`src/rtl/imem_arb_pkg.sv`:
```
// Shared types for the instruction-ROM arbiter between the two fetch stages.
package imem_arb_pkg;

  localparam int NUM_CORES = 2;

  typedef logic core_id_t;

  // Outstanding ROM read: valid flag plus the core that owns the returning data.
  typedef struct packed {
    logic     v;
    core_id_t id;
  } pend_t;

endpackage

```
`src/rtl/imem_arbiter_rr_arb2.sv`:
```
// Two-way round-robin grant with a one-bit priority pointer.
// The pointer favours the core that was not served most recently.
module rr_arb2
  import imem_arb_pkg::*;
(
  input  logic                 clk,
  input  logic                 reset,
  input  logic [NUM_CORES-1:0] elig,
  output logic [NUM_CORES-1:0] gnt,
  output logic                 prio_nxt
);

  logic prio_q;

  // Grant the lone eligible core, or the prioritised one on a tie; then point past the winner.
  always_comb begin
    gnt      = '0;
    prio_nxt = prio_q;
    unique case (elig)
      2'b01:   gnt = 2'b01;
      2'b10:   gnt = 2'b10;
      2'b11:   gnt = prio_q ? 2'b10 : 2'b01;
      default: gnt = 2'b00;
    endcase
    if (gnt[0]) begin
      prio_nxt = 1'b1;
    end else if (gnt[1]) begin
      prio_nxt = 1'b0;
    end
  end

  // Pointer register; core 0 wins the first tie after reset.
  always_ff @(posedge clk or posedge reset) begin
    if (reset) begin
      prio_q <= 1'b0;
    end else begin
      prio_q <= prio_nxt;
    end
  end

endmodule

```
`src/rtl/imem_arbiter.sv`:
```
// Shares one single-port synchronous instruction ROM between two fetch stages:
// combinational grant and address mux, one-cycle-late response routing with
// flush kill, and a saturating contention counter.
module imem_arbiter
  import imem_arb_pkg::*;
#(
  parameter int ADDR_W = 32,
  parameter int DATA_W = 32,
  parameter int CNT_W  = 16
) (
  input  logic                 clk,
  input  logic                 reset,
  input  logic [NUM_CORES-1:0] req,
  input  logic [ADDR_W-1:0]    addr0,
  input  logic [ADDR_W-1:0]    addr1,
  input  logic [NUM_CORES-1:0] flush,
  input  logic [NUM_CORES-1:0] hlt,
  output logic [NUM_CORES-1:0] gnt,
  output logic [NUM_CORES-1:0] stall,
  output logic [NUM_CORES-1:0] rvalid,
  output logic [DATA_W-1:0]    rdata,
  output logic                 mem_en,
  output logic [ADDR_W-1:0]    mem_addr,
  input  logic [DATA_W-1:0]    mem_rdata,
  output logic [CNT_W-1:0]     contention_cnt
);

  logic [NUM_CORES-1:0] elig;
  logic                 prio_nxt;
  pend_t                pend_p1;
  logic [CNT_W-1:0]     cnt_q;

  function automatic logic [CNT_W-1:0] sat_inc(input logic [CNT_W-1:0] v);
    return (&v) ? v : v + {{(CNT_W-1){1'b0}}, 1'b1};
  endfunction

  // ---- stage p0: arbitration and ROM address (combinational) ----
  // Reset also masks eligibility so no grant or stall leaks out while it is held.
  assign elig = req & ~hlt & ~flush & {NUM_CORES{~reset}};

  rr_arb2 u_arb (
    .clk      (clk),
    .reset    (reset),
    .elig     (elig),
    .gnt      (gnt),
    .prio_nxt (prio_nxt)
  );

  assign mem_en = |gnt;
  assign stall  = req & ~hlt & ~gnt & {NUM_CORES{~reset}};

  // Route the granted core's PC to the ROM; drive zero when idle.
  always_comb begin
    mem_addr = '0;
    if (gnt[0]) begin
      mem_addr = addr0;
    end else if (gnt[1]) begin
      mem_addr = addr1;
    end
  end

  // ---- stage p1: in-flight tracker ----
  // On a grant the pointer moves past the winner, so the winner is ~prio_nxt.
  always_ff @(posedge clk or posedge reset) begin
    if (reset) begin
      pend_p1 <= '0;
    end else begin
      pend_p1.v <= mem_en;
      if (mem_en) begin
        pend_p1.id <= ~prio_nxt;
      end
    end
  end

  // Deliver the ROM word to its owner unless that core is flushing this cycle.
  always_comb begin
    rvalid = '0;
    if (pend_p1.v && !flush[pend_p1.id]) begin
      rvalid[pend_p1.id] = 1'b1;
    end
  end

  assign rdata = (|rvalid) ? mem_rdata : '0;

  // Count cycles where both cores competed; hold at all-ones instead of wrapping.
  always_ff @(posedge clk or posedge reset) begin
    if (reset) begin
      cnt_q <= '0;
    end else if (elig == 2'b11) begin
      cnt_q <= sat_inc(cnt_q);
    end
  end

  assign contention_cnt = cnt_q;

endmodule

```
`config.mk`:
```
export PLATFORM = ihp-sg13g2
export DESIGN_NAME = imem_arbiter
export DESIGN_NICKNAME = d
export VERILOG_FILES = /design/src/rtl/imem_arb_pkg.sv /design/src/rtl/imem_arbiter_rr_arb2.sv /design/src/rtl/imem_arbiter.sv
export SDC_FILE = /design/constraint.sdc
export NUM_CORES = 1
export LEC_CHECK = 0
export BUFFER_PORTS_ARGS = -buffer_cell sg13g2_buf_2
export CORE_AREA = 18 18 108 111
export CTS_CLUSTER_SIZE = 7
export DETAILED_ROUTE_END_ITERATION = 16
export DIE_AREA = 0 0 126 129
export GPL_TIMING_DRIVEN = 0
export PLACE_DENSITY = 0.82
export SLEW_MARGIN = 0
export SYNTH_ARGS = -nofsm -noshare
export SYNTH_HDL_FRONTEND = slang
export SYNTH_SLANG_ARGS = --single-unit
```
`constraint.sdc`:
```
create_clock -name clk -period 1.3 [get_ports clk]
set_input_delay 0.26 -clock clk [delete_from_list [all_inputs] [get_ports clk]]
set_output_delay 0.26 -clock clk [all_outputs]
set_load 0.03 [all_outputs]
```
==> flow_summary.json, run 1 <==
{
  "status": "finished, violations left",
  "violations": "negative setup slack",
  "synthFlopType": "dfrbpq_1",
  "finalHoldViolCount": 0,
  "slew_headroom_pct": 88.13,
  "fin_skew_ns": 0.006810,
  "worstSetupPathType": "primary input to primary output",
  "avgViaCountPerCell": 5.539,
  "clkTransAtPathRegs_ns": 0.04,
  "hold_depth": 2,
  "ir_worst_vdd_mv": 2.129,
  "gp_congestion": 0.5896,
  "start_util_pct": 37.92,
  "vias": 2764,
  "grt_pass1_vias": 2482,
  "dr.pass1.iters": 4,
  "syn-cell-area_mm2": 0.003088,
  "final_core_util_pct": 79.26,
  "seqPwrFrac_pct": 51.5,
  "max_stage_delay_ns": 0.15,
  "slew_violations": 0,
  "worst_r2r_path_depth": 4,
  "startpoint_type": "primary input",
  "antenna_found_initial": 0,
  "synth_cell_types": 29,
  "cp_data_arrival_time_ns": 1.15,
  "wl_metal4_um": 745,
  "grtUsageTotal_pct": 10.68,
  "hold_class": "flip-flop to flip-flop",
  "reg2reg_from": "contention_cnt[0]",
  "min_period_ns": 1.415,
  "crit_chain": "buf_8, nor2b_2, nand2_2, a21o_1, buf_8, buf_16, buf_16, o21ai_1, buf_2",
  "ys_ff_latch": 19,
  "clk_path_buf_depth": 2,
  "worstMarginPinSlew_ns": 0.2977,
  "clkLatencyLatePin_ns": 0.19,
  "power_switching_share_pct": 23.51,
  "synth_area_per_cell_um2": 11.88,
  "cts_tree": "built",
  "dp_hpwl_um": 10130,
  "maxCapViolations": 0,
  "final_area_mm2": 0.006454,
  "die_x_um": 126,
  "period_share_pct": 108.8,
  "p_comb_share_pct": 30.6,
  "drc_errors": 0,
  "routed_wl_um": 14700,
  "final_nets": 604,
  "coreArea_mm2": 0.008143,
  "cp_slowest_cell": "buf_2",
  "worst_slack_ns": -0.1149,
  "n_tap_cell": 0,
  "cts-htree-levels": 2,
  "intPower_mw": 1.216,
  "grt_max_degree": 9,
  "cellPowerDensity_mw_per_mm2": 246.3,
  "synth_top_area_share_pct": 30.14,
  "wl_per_cell_um": 29.45,
  "rsz0062_at_grt": "yes",
  "routedLengthmetal2_um": 8009,
  "startpoint": "req[1]",
  "setup_violations": 64,
  "synth_cells": 260,
  "rows": 24,
  "initialDrtViolationCount": 200,
  "drv_fanout": 0,
  "cts_num_sinks": 19,
  "ant_nets": 0,
  "layout-drive-gt1-share_pct": 51.50,
  "grt_remaining_overflow": 0,
  "r2r_end": "contention_cnt[12]",
  "hold_path_end": "contention_cnt[4]",
  "cts_root_buffer": "buf_4",
  "ys_seq_area_share_pct": 30.14,
  "max_freq_ghz": 0.7068,
  "cp.required_ns": 1.04,
  "synth_area_leaders": "dfrbpq_1 30%, and2_1 11%, nand3_1 11%",
  "n_antenna_cell": 0,
  "cp-end-kind": "primary output",
  "io_buffer_count": 190,
  "die_y_um": 129,
  "ios": 191,
  "synth_top_area_cell": "dfrbpq_1",
  "yosysWarnings": 1,
  "place_area_mm2": 0.004993,
  "area_growth_pct": 109.0,
  "crit_path_max_fanout": 8,
  "grt_first_pass_wirelength_um": 18660,
  "min_from": "contention_cnt[4]",
  "r2r_slack_ns": 0.06,
  "cts_made_buffers": 5,
  "route.metal3.wl_um": 5943,
  "syn-num-nets": 364,
  "die_area_mm2": 0.01625,
  "p_leak_nw": 194.8,
  "p_clk_share_pct": 17.9,
  "p_sw_mw": 0.3737
}
## through the flow
| step | worst slack (ns) | total power [mW] | TNS [ns] | cells | hold slack, ns |
|---|---|---|---|---|---|
| 2_1_floorplan | -0.03730 | 0.9800 | -0.7092 | 260 | 0.3008 |
| 3_3_place_gp | -0.1619 | 1.146 | -6.315 | 450 | 0.2929 |
| 3_5_place_dp | -0.4203 | 1.163 | -16.55 | 467 | 0.3020 |
| 4_1_cts | -0.09712 | 1.517 | -2.214 | 494 | 0.3140 |
| 5_1_grt | -0.1702 | 1.642 | -7.485 | 499 | 0.3312 |
| 6_report | -0.1149 | 1.589 | -4.109 | 499 | 0.3098 |
## power by group through the flow
| stage | sequential [mW] | clock [mW] | combinational, mW |
|---|---|---|---|
| floorplan | 0.828 | 0 | 0.152 |
| global placement | 0.825 | 0 | 0.321 |
| detailed placement | 0.826 | 0 | 0.337 |
| CTS | 0.817 | 0.279 | 0.421 |
| global route | 0.820 | 0.311 | 0.511 |
| finish | 0.819 | 0.285 | 0.486 |
## worst max-delay path, delay by kind of cell
| kind | cells | cell delay (ns) |
|---|---|---|
| AO/OA/AOI/OAI | 2 | 0.25 |
| buffers and inverters | 5 | 0.45 |
| AND/OR/NAND/NOR | 2 | 0.20 |
## state kept, by name, indices dropped and copies added (netlist names)
register,count
contention_cnt,16
u_arb.prio_q,1
pend_p1,2
## placed cells by master, fill, tap and decap left out, types with 4 or more instances in the layout
| cell | instances |
|---|---|
| and2_2 | 10 |
| buf_1 | 24 |
| dfrbpq_1 | 18 |
| buf_8 | 50 |
| buf_2 | 158 |
| nor3_1 | 4 |
| and2_1 | 29 |
| nand2_1 | 10 |
| buf_16 | 10 |
| a21oi_1 | 6 |
| inv_1 | 44 |
| nand3_1 | 37 |
| mux2_1 | 8 |
| nor2_2 | 4 |
| nand2b_1 | 6 |
| o21ai_1 | 37 |
| buf_4 | 13 |
## synth_stat cells, drive strengths merged (6+ instances only)
master,n
o21ai,37
nor4,6
nand3,37
nand2b,6
dfrbpq,19
buf,17
and2,39
nand2,11
nor3,6
mux2,8
inv,44
a21oi,7
## how the worst max path moves through the flow
stage,end,slack (ns)
finish,mem_addr[2],-0.11
global route,mem_addr[10],-0.17
CTS,mem_addr[2],-0.1
detailed placement,mem_addr[6],-0.42
global placement,mem_addr[18],-0.16
floorplan,mem_addr[12],-0.04
## logic make-up after synthesis
| logic type | after synthesis | synth area share (%) |
|---|---|---|
| AND/OR/NAND/NOR | 123 | 37.90 |
| flip-flops | 19 | 30.14 |
| XOR/XNOR | 1 | 0.4700 |
| multiplexers | 8 | 4.700 |
| AO/OA/AOI/OAI | 48 | 14.51 |
| buffers and inverters | 61 | 12.28 |
## timing repair
action | CTS | global route
resized for setup | 107 | 57
setup buffers | 23 | 8
endpoints found under the setup margin | 67 | 72
pin swaps | 33 | 27
hold buffers | 0 | 0
## layer usage
metal,GRT usage (%),part of all wire [%],vias to the layer above
Metal1,-,-,1358
Metal2,29.77,54,1294
Metal3,14.96,40,112
Metal4,0.1521,5.1,0
Metal5,0,0,-
## final cells by class
class,instances,area (um^2)
buffer,14,306.6
multi-input combinational,180,1842
fill,306,1689
clock buffer,5,72.58
sequential,19,932.6
inverter,44,244.9
clock inverter,1,5.443
timing repair buffer,236,3050
Note: power is estimated with default switching activity, not from simulation.
==> run 2: changes to the inputs <==
--- a/config.mk
+++ b/config.mk
@@ -11,6 +11,7 @@
 export DETAILED_ROUTE_END_ITERATION = 16
 export DIE_AREA = 0 0 126 129
 export GPL_TIMING_DRIVEN = 0
+export MAX_ROUTING_LAYER = Metal4
 export PLACE_DENSITY = 0.82
 export SLEW_MARGIN = 0
 export SYNTH_ARGS = -nofsm -noshare
==> run 2 against run 1 <==
The flow still finishes with violations (negative setup slack). Global-route usage rose by 4.3 points. Combinational power about the same. Flip-flop and latch count unchanged. Sequential share of layout area shrank 0.053 points. Die area unchanged. Final area grew 0.37%. First-iteration DRC count down 6.5%. Fmax fell by 2.4%. Cell count rose by 0.20%. Largest cell class unchanged. Largest power group unchanged.
==> flow_summary.json, run 2 (same netlist as run 1, synthesis figures left out) <==
{
  "seqPwrFrac_pct": 51.3,
  "clkTransAtPathRegs_ns": 0.04,
  "ios": 191,
  "worst_slack_ns": -0.1501,
  "crit_path_max_fanout": 5,
  "grt_max_degree": 9,
  "drv_fanout": 0,
  "hold_class": "flip-flop to flip-flop",
  "n_tap_cell": 0,
  "clkLatencyLatePin_ns": 0.19,
  "p_clk_share_pct": 18.1,
  "reg2reg_from": "contention_cnt[0]",
  "hold_slack_ns": 0.3098,
  "final_core_util_pct": 79.55,
  "layout-drive-gt1-share_pct": 51.60,
  "cp_slowest_cell": "buf_2",
  "multi_input_area_mm2": 0.001853,
  "startpoint_type": "primary input",
  "min_period_ns": 1.450,
  "cellPowerDensity_mw_per_mm2": 246.1,
  "slew_headroom_pct": 87.46,
  "grt_remaining_overflow": 0,
  "worstSetupPathType": "primary input to primary output",
  "avgViaCountPerCell": 5.674,
  "crit_chain": "buf_2, nor2_2, nand2_2, a21o_1, buf_8, buf_16, buf_8, o21ai_1, buf_2",
  "place_ws_ns": -0.4203,
  "worst_r2r_path_depth": 4,
  "wl_per_cell_um": 30.15,
  "ir_worst_vdd_mv": 2.104,
  "ant_nets": 0,
  "cts_num_sinks": 19,
  "maxCapViolations": 0,
  "cts_root_buffer": "buf_4",
  "cts_made_buffers": 5,
  "max_freq_ghz": 0.6896,
  "violations": "negative setup slack",
  "cts_tree": "built",
  "p_leak_nw": 193.6,
  "rows": 24,
  "setup_violations": 63,
  "grt_first_pass_wirelength_um": 18660,
  "die_y_um": 129,
  "final_cell_mix": "157 x buf_2, 50 x buf_8, 44 x inv_1",
  "slew_violations": 0,
  "die_area_mm2": 0.01625,
  "grt_pass1_vias": 2510,
  "r2r_end": "contention_cnt[14]",
  "hold_depth": 2,
  "area_growth_pct": 109.8,
  "hold_path_end": "contention_cnt[4]",
  "critical_path_buf_inv_count": 5,
  "seq_area_um2": 932.6,
  "io_buffer_count": 190,
  "clk_path_buf_depth": 2,
  "period_share_pct": 111.5,
  "num-fill-cells": 306,
  "finalHoldViolCount": 0,
  "mostFrequentLayoutCell": "buf_2",
  "grtUsageTotal_pct": 14.95,
  "intPower_mw": 1.216,
  "cp-end-kind": "primary output",
  "worstMarginPinSlew_ns": 0.3145,
  "vias": 2837,
  "cp_data_arrival_time_ns": 1.19,
  "max_stage_delay_ns": 0.16,
  "rsz0062_at_grt": "yes",
  "power_switching_share_pct": 23.71,
  "path_delay_family": "buffers and inverters",
  "initialDrtViolationCount": 187,
  "drc_errors": 0,
  "cts-htree-levels": 2,
  "final_cells": 500,
  "cp.required_ns": 1.04,
  "dp_hpwl_um": 10130,
  "r2r_slack_ns": 0.05,
  "p_comb_share_pct": 30.6,
  "dr.pass1.iters": 4,
  "min_from": "contention_cnt[4]",
  "final_nets": 605,
  "gp_congestion": 0.7468,
  "antenna_found_initial": 0,
  "n_antenna_cell": 0,
  "largest_reg_flops": 16,
  "routed_wl_um": 15070,
  "die_x_um": 126,
  "placed_cells": 467,
  "start_util_pct": 37.92,
  "status": "finished, violations left",
  "p_sw_mw": 0.3779,
  "fin_skew_ns": 0.006985,
  "coreArea_mm2": 0.008143
}
## run 2: power by group through the flow
stage	registers, mW	logic (mW)	clock network, mW
after detailed placement	0.826	0.337	0
after CTS	0.817	0.421	0.279
final	0.818	0.488	0.288
after floorplan	0.828	0.152	0
after global placement	0.825	0.321	0
after global routing	0.820	0.513	0.312
## run 2: worst max-delay path by stage
stage               slack [ns]           end      from  cells after the start
floorplan                -0.04  mem_addr[12]    req[0]                      7
global placement         -0.16  mem_addr[18]    req[0]                      9
detailed placement       -0.42   mem_addr[6]    req[0]                     10
CTS                       -0.1   mem_addr[2]    req[0]                      9
global route             -0.17  mem_addr[10]  flush[1]                      9
finish                   -0.15  mem_addr[10]  flush[1]                      9
## run 2: area by class of cell
| type | instances | share of cell area, % |
|---|---|---|
| inverters | 44 | 3.782 |
| flip-flops and latches | 19 | 14.40 |
| plain buffers | 14 | 4.734 |
| clock inverters | 1 | 0.08403 |
| clock buffers | 5 | 1.120 |
| multi-input cells | 180 | 28.60 |
| repair buffers | 237 | 47.28 |
## run 2: through the flow
| step | TNS (ns) | power (mW) | cell area (um^2) |
|---|---|---|---|
| 6_report | -4.360 | 1.594 | 6477 |
| 5_1_grt | -7.906 | 1.645 | 6477 |
| 4_1_cts | -2.214 | 1.517 | 6013 |
| 3_5_place_dp | -16.55 | 1.163 | 4993 |
| 3_3_place_gp | -6.315 | 1.146 | 4870 |
| 2_1_floorplan | -0.7092 | 0.9800 | 3146 |
## run 2: worst reg2reg max path: stages (launching register included)
cell	delay, ns
dfrbpq_1	0.27
and4_1	0.25
nand2_1	0.21
nor4_2	0.21
mux2_1	0.20
## run 2: layer usage
metal | vias up | GRT usage [%] | wire (um)
Metal3 | 144 | 14.98 | 5926
Metal1 | 1355 | - | -
Metal5 | - | - | 0
Metal4 | 0 | 0.2129 | 858
Metal2 | 1338 | 29.65 | 8287
## run 2: repair_timing
| action | in CTS | in global routing |
|---|---|---|
| hold buffers | 0 | 0 |
| setup buffers | 23 | 9 |
| gates resized for setup | 107 | 59 |
| pin swaps | 33 | 26 |
| setup endpoints to repair | 67 | 70 |
==> run 3: changes to the inputs <==
--- a/config.mk
+++ b/config.mk
@@ -13,6 +13,7 @@
 export GPL_TIMING_DRIVEN = 0
 export MAX_ROUTING_LAYER = Metal4
 export PLACE_DENSITY = 0.82
+export REMOVE_ABC_BUFFERS = 1
 export SLEW_MARGIN = 0
 export SYNTH_ARGS = -nofsm -noshare
 export SYNTH_HDL_FRONTEND = slang
==> run 3 against run 2 <==
The run still ends with negative setup slack unresolved. Via count is 2.2% lower. Global-route usage is 0.61 points lower. Fmax is 1.4% higher. Combinational power is 4% lower. Non-clock buffer count is 8 lower. Worst setup slack better by 0.020 ns. Hold slack better by 0.027 ns. Final area is 3.8% lower. Critical path depth stayed put. Critical path type is now flip-flop to primary output. Critical endpoint is now rdata[0].
==> flow_summary.json, run 3 (same netlist as run 1, synthesis figures left out) <==
{
  "cts_num_sinks": 19,
  "antenna_found_initial": 0,
  "mostFrequentLayoutCell": "buf_2",
  "grtUsageTotal_pct": 14.34,
  "routedLengthmetal2_um": 7806,
  "maxCapViolations": 0,
  "avgViaCountPerCell": 5.642,
  "cts_tree": "built",
  "final_core_util_pct": 76.49,
  "layout-drive-gt1-share_pct": 50.61,
  "largest_reg_flops": 16,
  "io_buffer_count": 190,
  "area_growth_pct": 101.7,
  "dp_hpwl_um": 10130,
  "worst_slack_ns": -0.1304,
  "die_x_um": 126,
  "coreArea_mm2": 0.008143,
  "min_from": "contention_cnt[4]",
  "slew_headroom_pct": 86.62,
  "wl_per_cell_um": 29.03,
  "power_switching_share_pct": 23.27,
  "startpoint_type": "flip-flop",
  "p_leak_nw": 200.5,
  "final_cell_mix": "164 x buf_2, 44 x inv_1, 43 x buf_8",
  "worstSetupPathType": "flip-flop to primary output",
  "start_util_pct": 37.92,
  "clkTransAtPathRegs_ns": 0.04,
  "slew_violations": 0,
  "grt_pass1_vias": 2542,
  "seqPwrFrac_pct": 52.0,
  "p_clk_share_pct": 18.1,
  "final_nets": 597,
  "cp_data_arrival_time_ns": 1.17,
  "n_tap_cell": 0,
  "rsz0062_at_grt": "yes",
  "n_antenna_cell": 0,
  "finalHoldViolCount": 0,
  "grt_remaining_overflow": 0,
  "vias": 2776,
  "cellPowerDensity_mw_per_mm2": 252.5,
  "gp_congestion": 0.8027,
  "wl_metal4_um": 962,
  "num-fill-cells": 338,
  "grt_first_pass_wirelength_um": 18020,
  "max_freq_ghz": 0.6991,
  "routed_wl_um": 14280,
  "postCtsHoldBufs": 0,
  "cts_root_buffer": "buf_4",
  "setup_tns_ns": -5.346,
  "violations": "negative setup slack",
  "worstMarginPinSlew_ns": 0.3356,
  "die_area_mm2": 0.01625,
  "cp.required_ns": 1.04,
  "drv_fanout": 0,
  "rows": 24,
  "ir_worst_vdd_mv": 2.333,
  "crit_path_max_fanout": 8,
  "route.metal3.wl_um": 5513,
  "cts_made_buffers": 5,
  "startpoint": "pend_p1[0]",
  "initialDrtViolationCount": 311,
  "reg2reg_from": "contention_cnt[14]",
  "intPower_mw": 1.207,
  "dr.pass1.iters": 4,
  "setup_violations": 66,
  "final_cells": 492,
  "cts-htree-levels": 2,
  "clkLatencyLatePin_ns": 0.19,
  "period_share_pct": 110.0,
  "ios": 191,
  "placed_cells": 462,
  "p_comb_share_pct": 29.9,
  "top_layer_used": "Metal4",
  "min_period_ns": 1.430,
  "status": "finished, violations left",
  "clk_path_buf_depth": 2,
  "cp-end-kind": "primary output",
  "drc_errors": 0,
  "p_sw_mw": 0.3660,
  "ant_nets": 0,
  "grt_max_degree": 9,
  "hold_class": "flip-flop to flip-flop",
  "fin_skew_ns": 0.006940,
  "die_y_um": 129
}
-- run 3: worst max-delay path, stage by stage, from the launching register on --
cell,delay (ns)
dfrbpq_2,0.20
nor2b_2,0.11
buf_1,0.08
a21oi_2,0.03
nor2_2,0.08
buf_8,0.11
buf_16,0.08
buf_16,0.07
and2_1,0.11
buf_8,0.10
-- run 3: final timing paths --
kind / to / slack (ns) / cells past startpoint
worst max-delay path: rdata[0] / -0.13 / 9
worst min-delay path: contention_cnt[4] / 0.34 / 2
worst max register to register: contention_cnt[4] / 0.02 / 4
worst min register to register: contention_cnt[4] / 0.34 / 2
max in group asynchronous: contention_cnt[10] / 0.55 / 4
min in group asynchronous: contention_cnt[8] / 0.44 / 3
-- run 3: area by class of cell --
class | instances | area (um^2) | area share [%]
multi-input combinational | 180 | 1831 | 29.39
timing repair buffer | 243 | 3135 | 50.33
clock buffer | 5 | 72.58 | 1.165
inverter | 44 | 252.2 | 4.049
sequential | 19 | 932.6 | 14.97
clock inverter | 1 | 5.443 | 0.08739
-- run 3: routing by layer --
metal   global-route usage (%)  up-vias
Metal1                       -     1335
Metal2                   27.95     1294
Metal3                   14.74      147
Metal4                  0.1825        0
Metal5                       -        -
-- run 3: what timing repair did --
action / 4_1_cts / 5_1_grt
pin swaps: 17 / 27
setup buffers: 22 / 6
resized for setup: 99 / 60
endpoints found under the setup margin: 68 / 67
-- run 3: power groups by stage --
stage	clock [mW]	sequential, mW	combinational [mW]
2_1_floorplan	0	0.828	0.142
3_3_place_gp	0	0.825	0.311
3_5_place_dp	0	0.826	0.331
4_1_cts	0.279	0.818	0.416
5_1_grt	0.309	0.820	0.497
6_report	0.284	0.818	0.470
-- run 3: metrics by stage --
stage	area, um^2	power [mW]	setup WS, ns	hold slack (ns)
floorplan	2948	0.9699	-0.8553	0.3008
global placement	4672	1.135	-1.018	0.3021
detailed placement	4883	1.156	-0.5768	0.3207
CTS	5782	1.514	-0.1148	0.3313
global route	6229	1.626	-0.1912	0.3630
finish	6229	1.573	-0.1304	0.3373
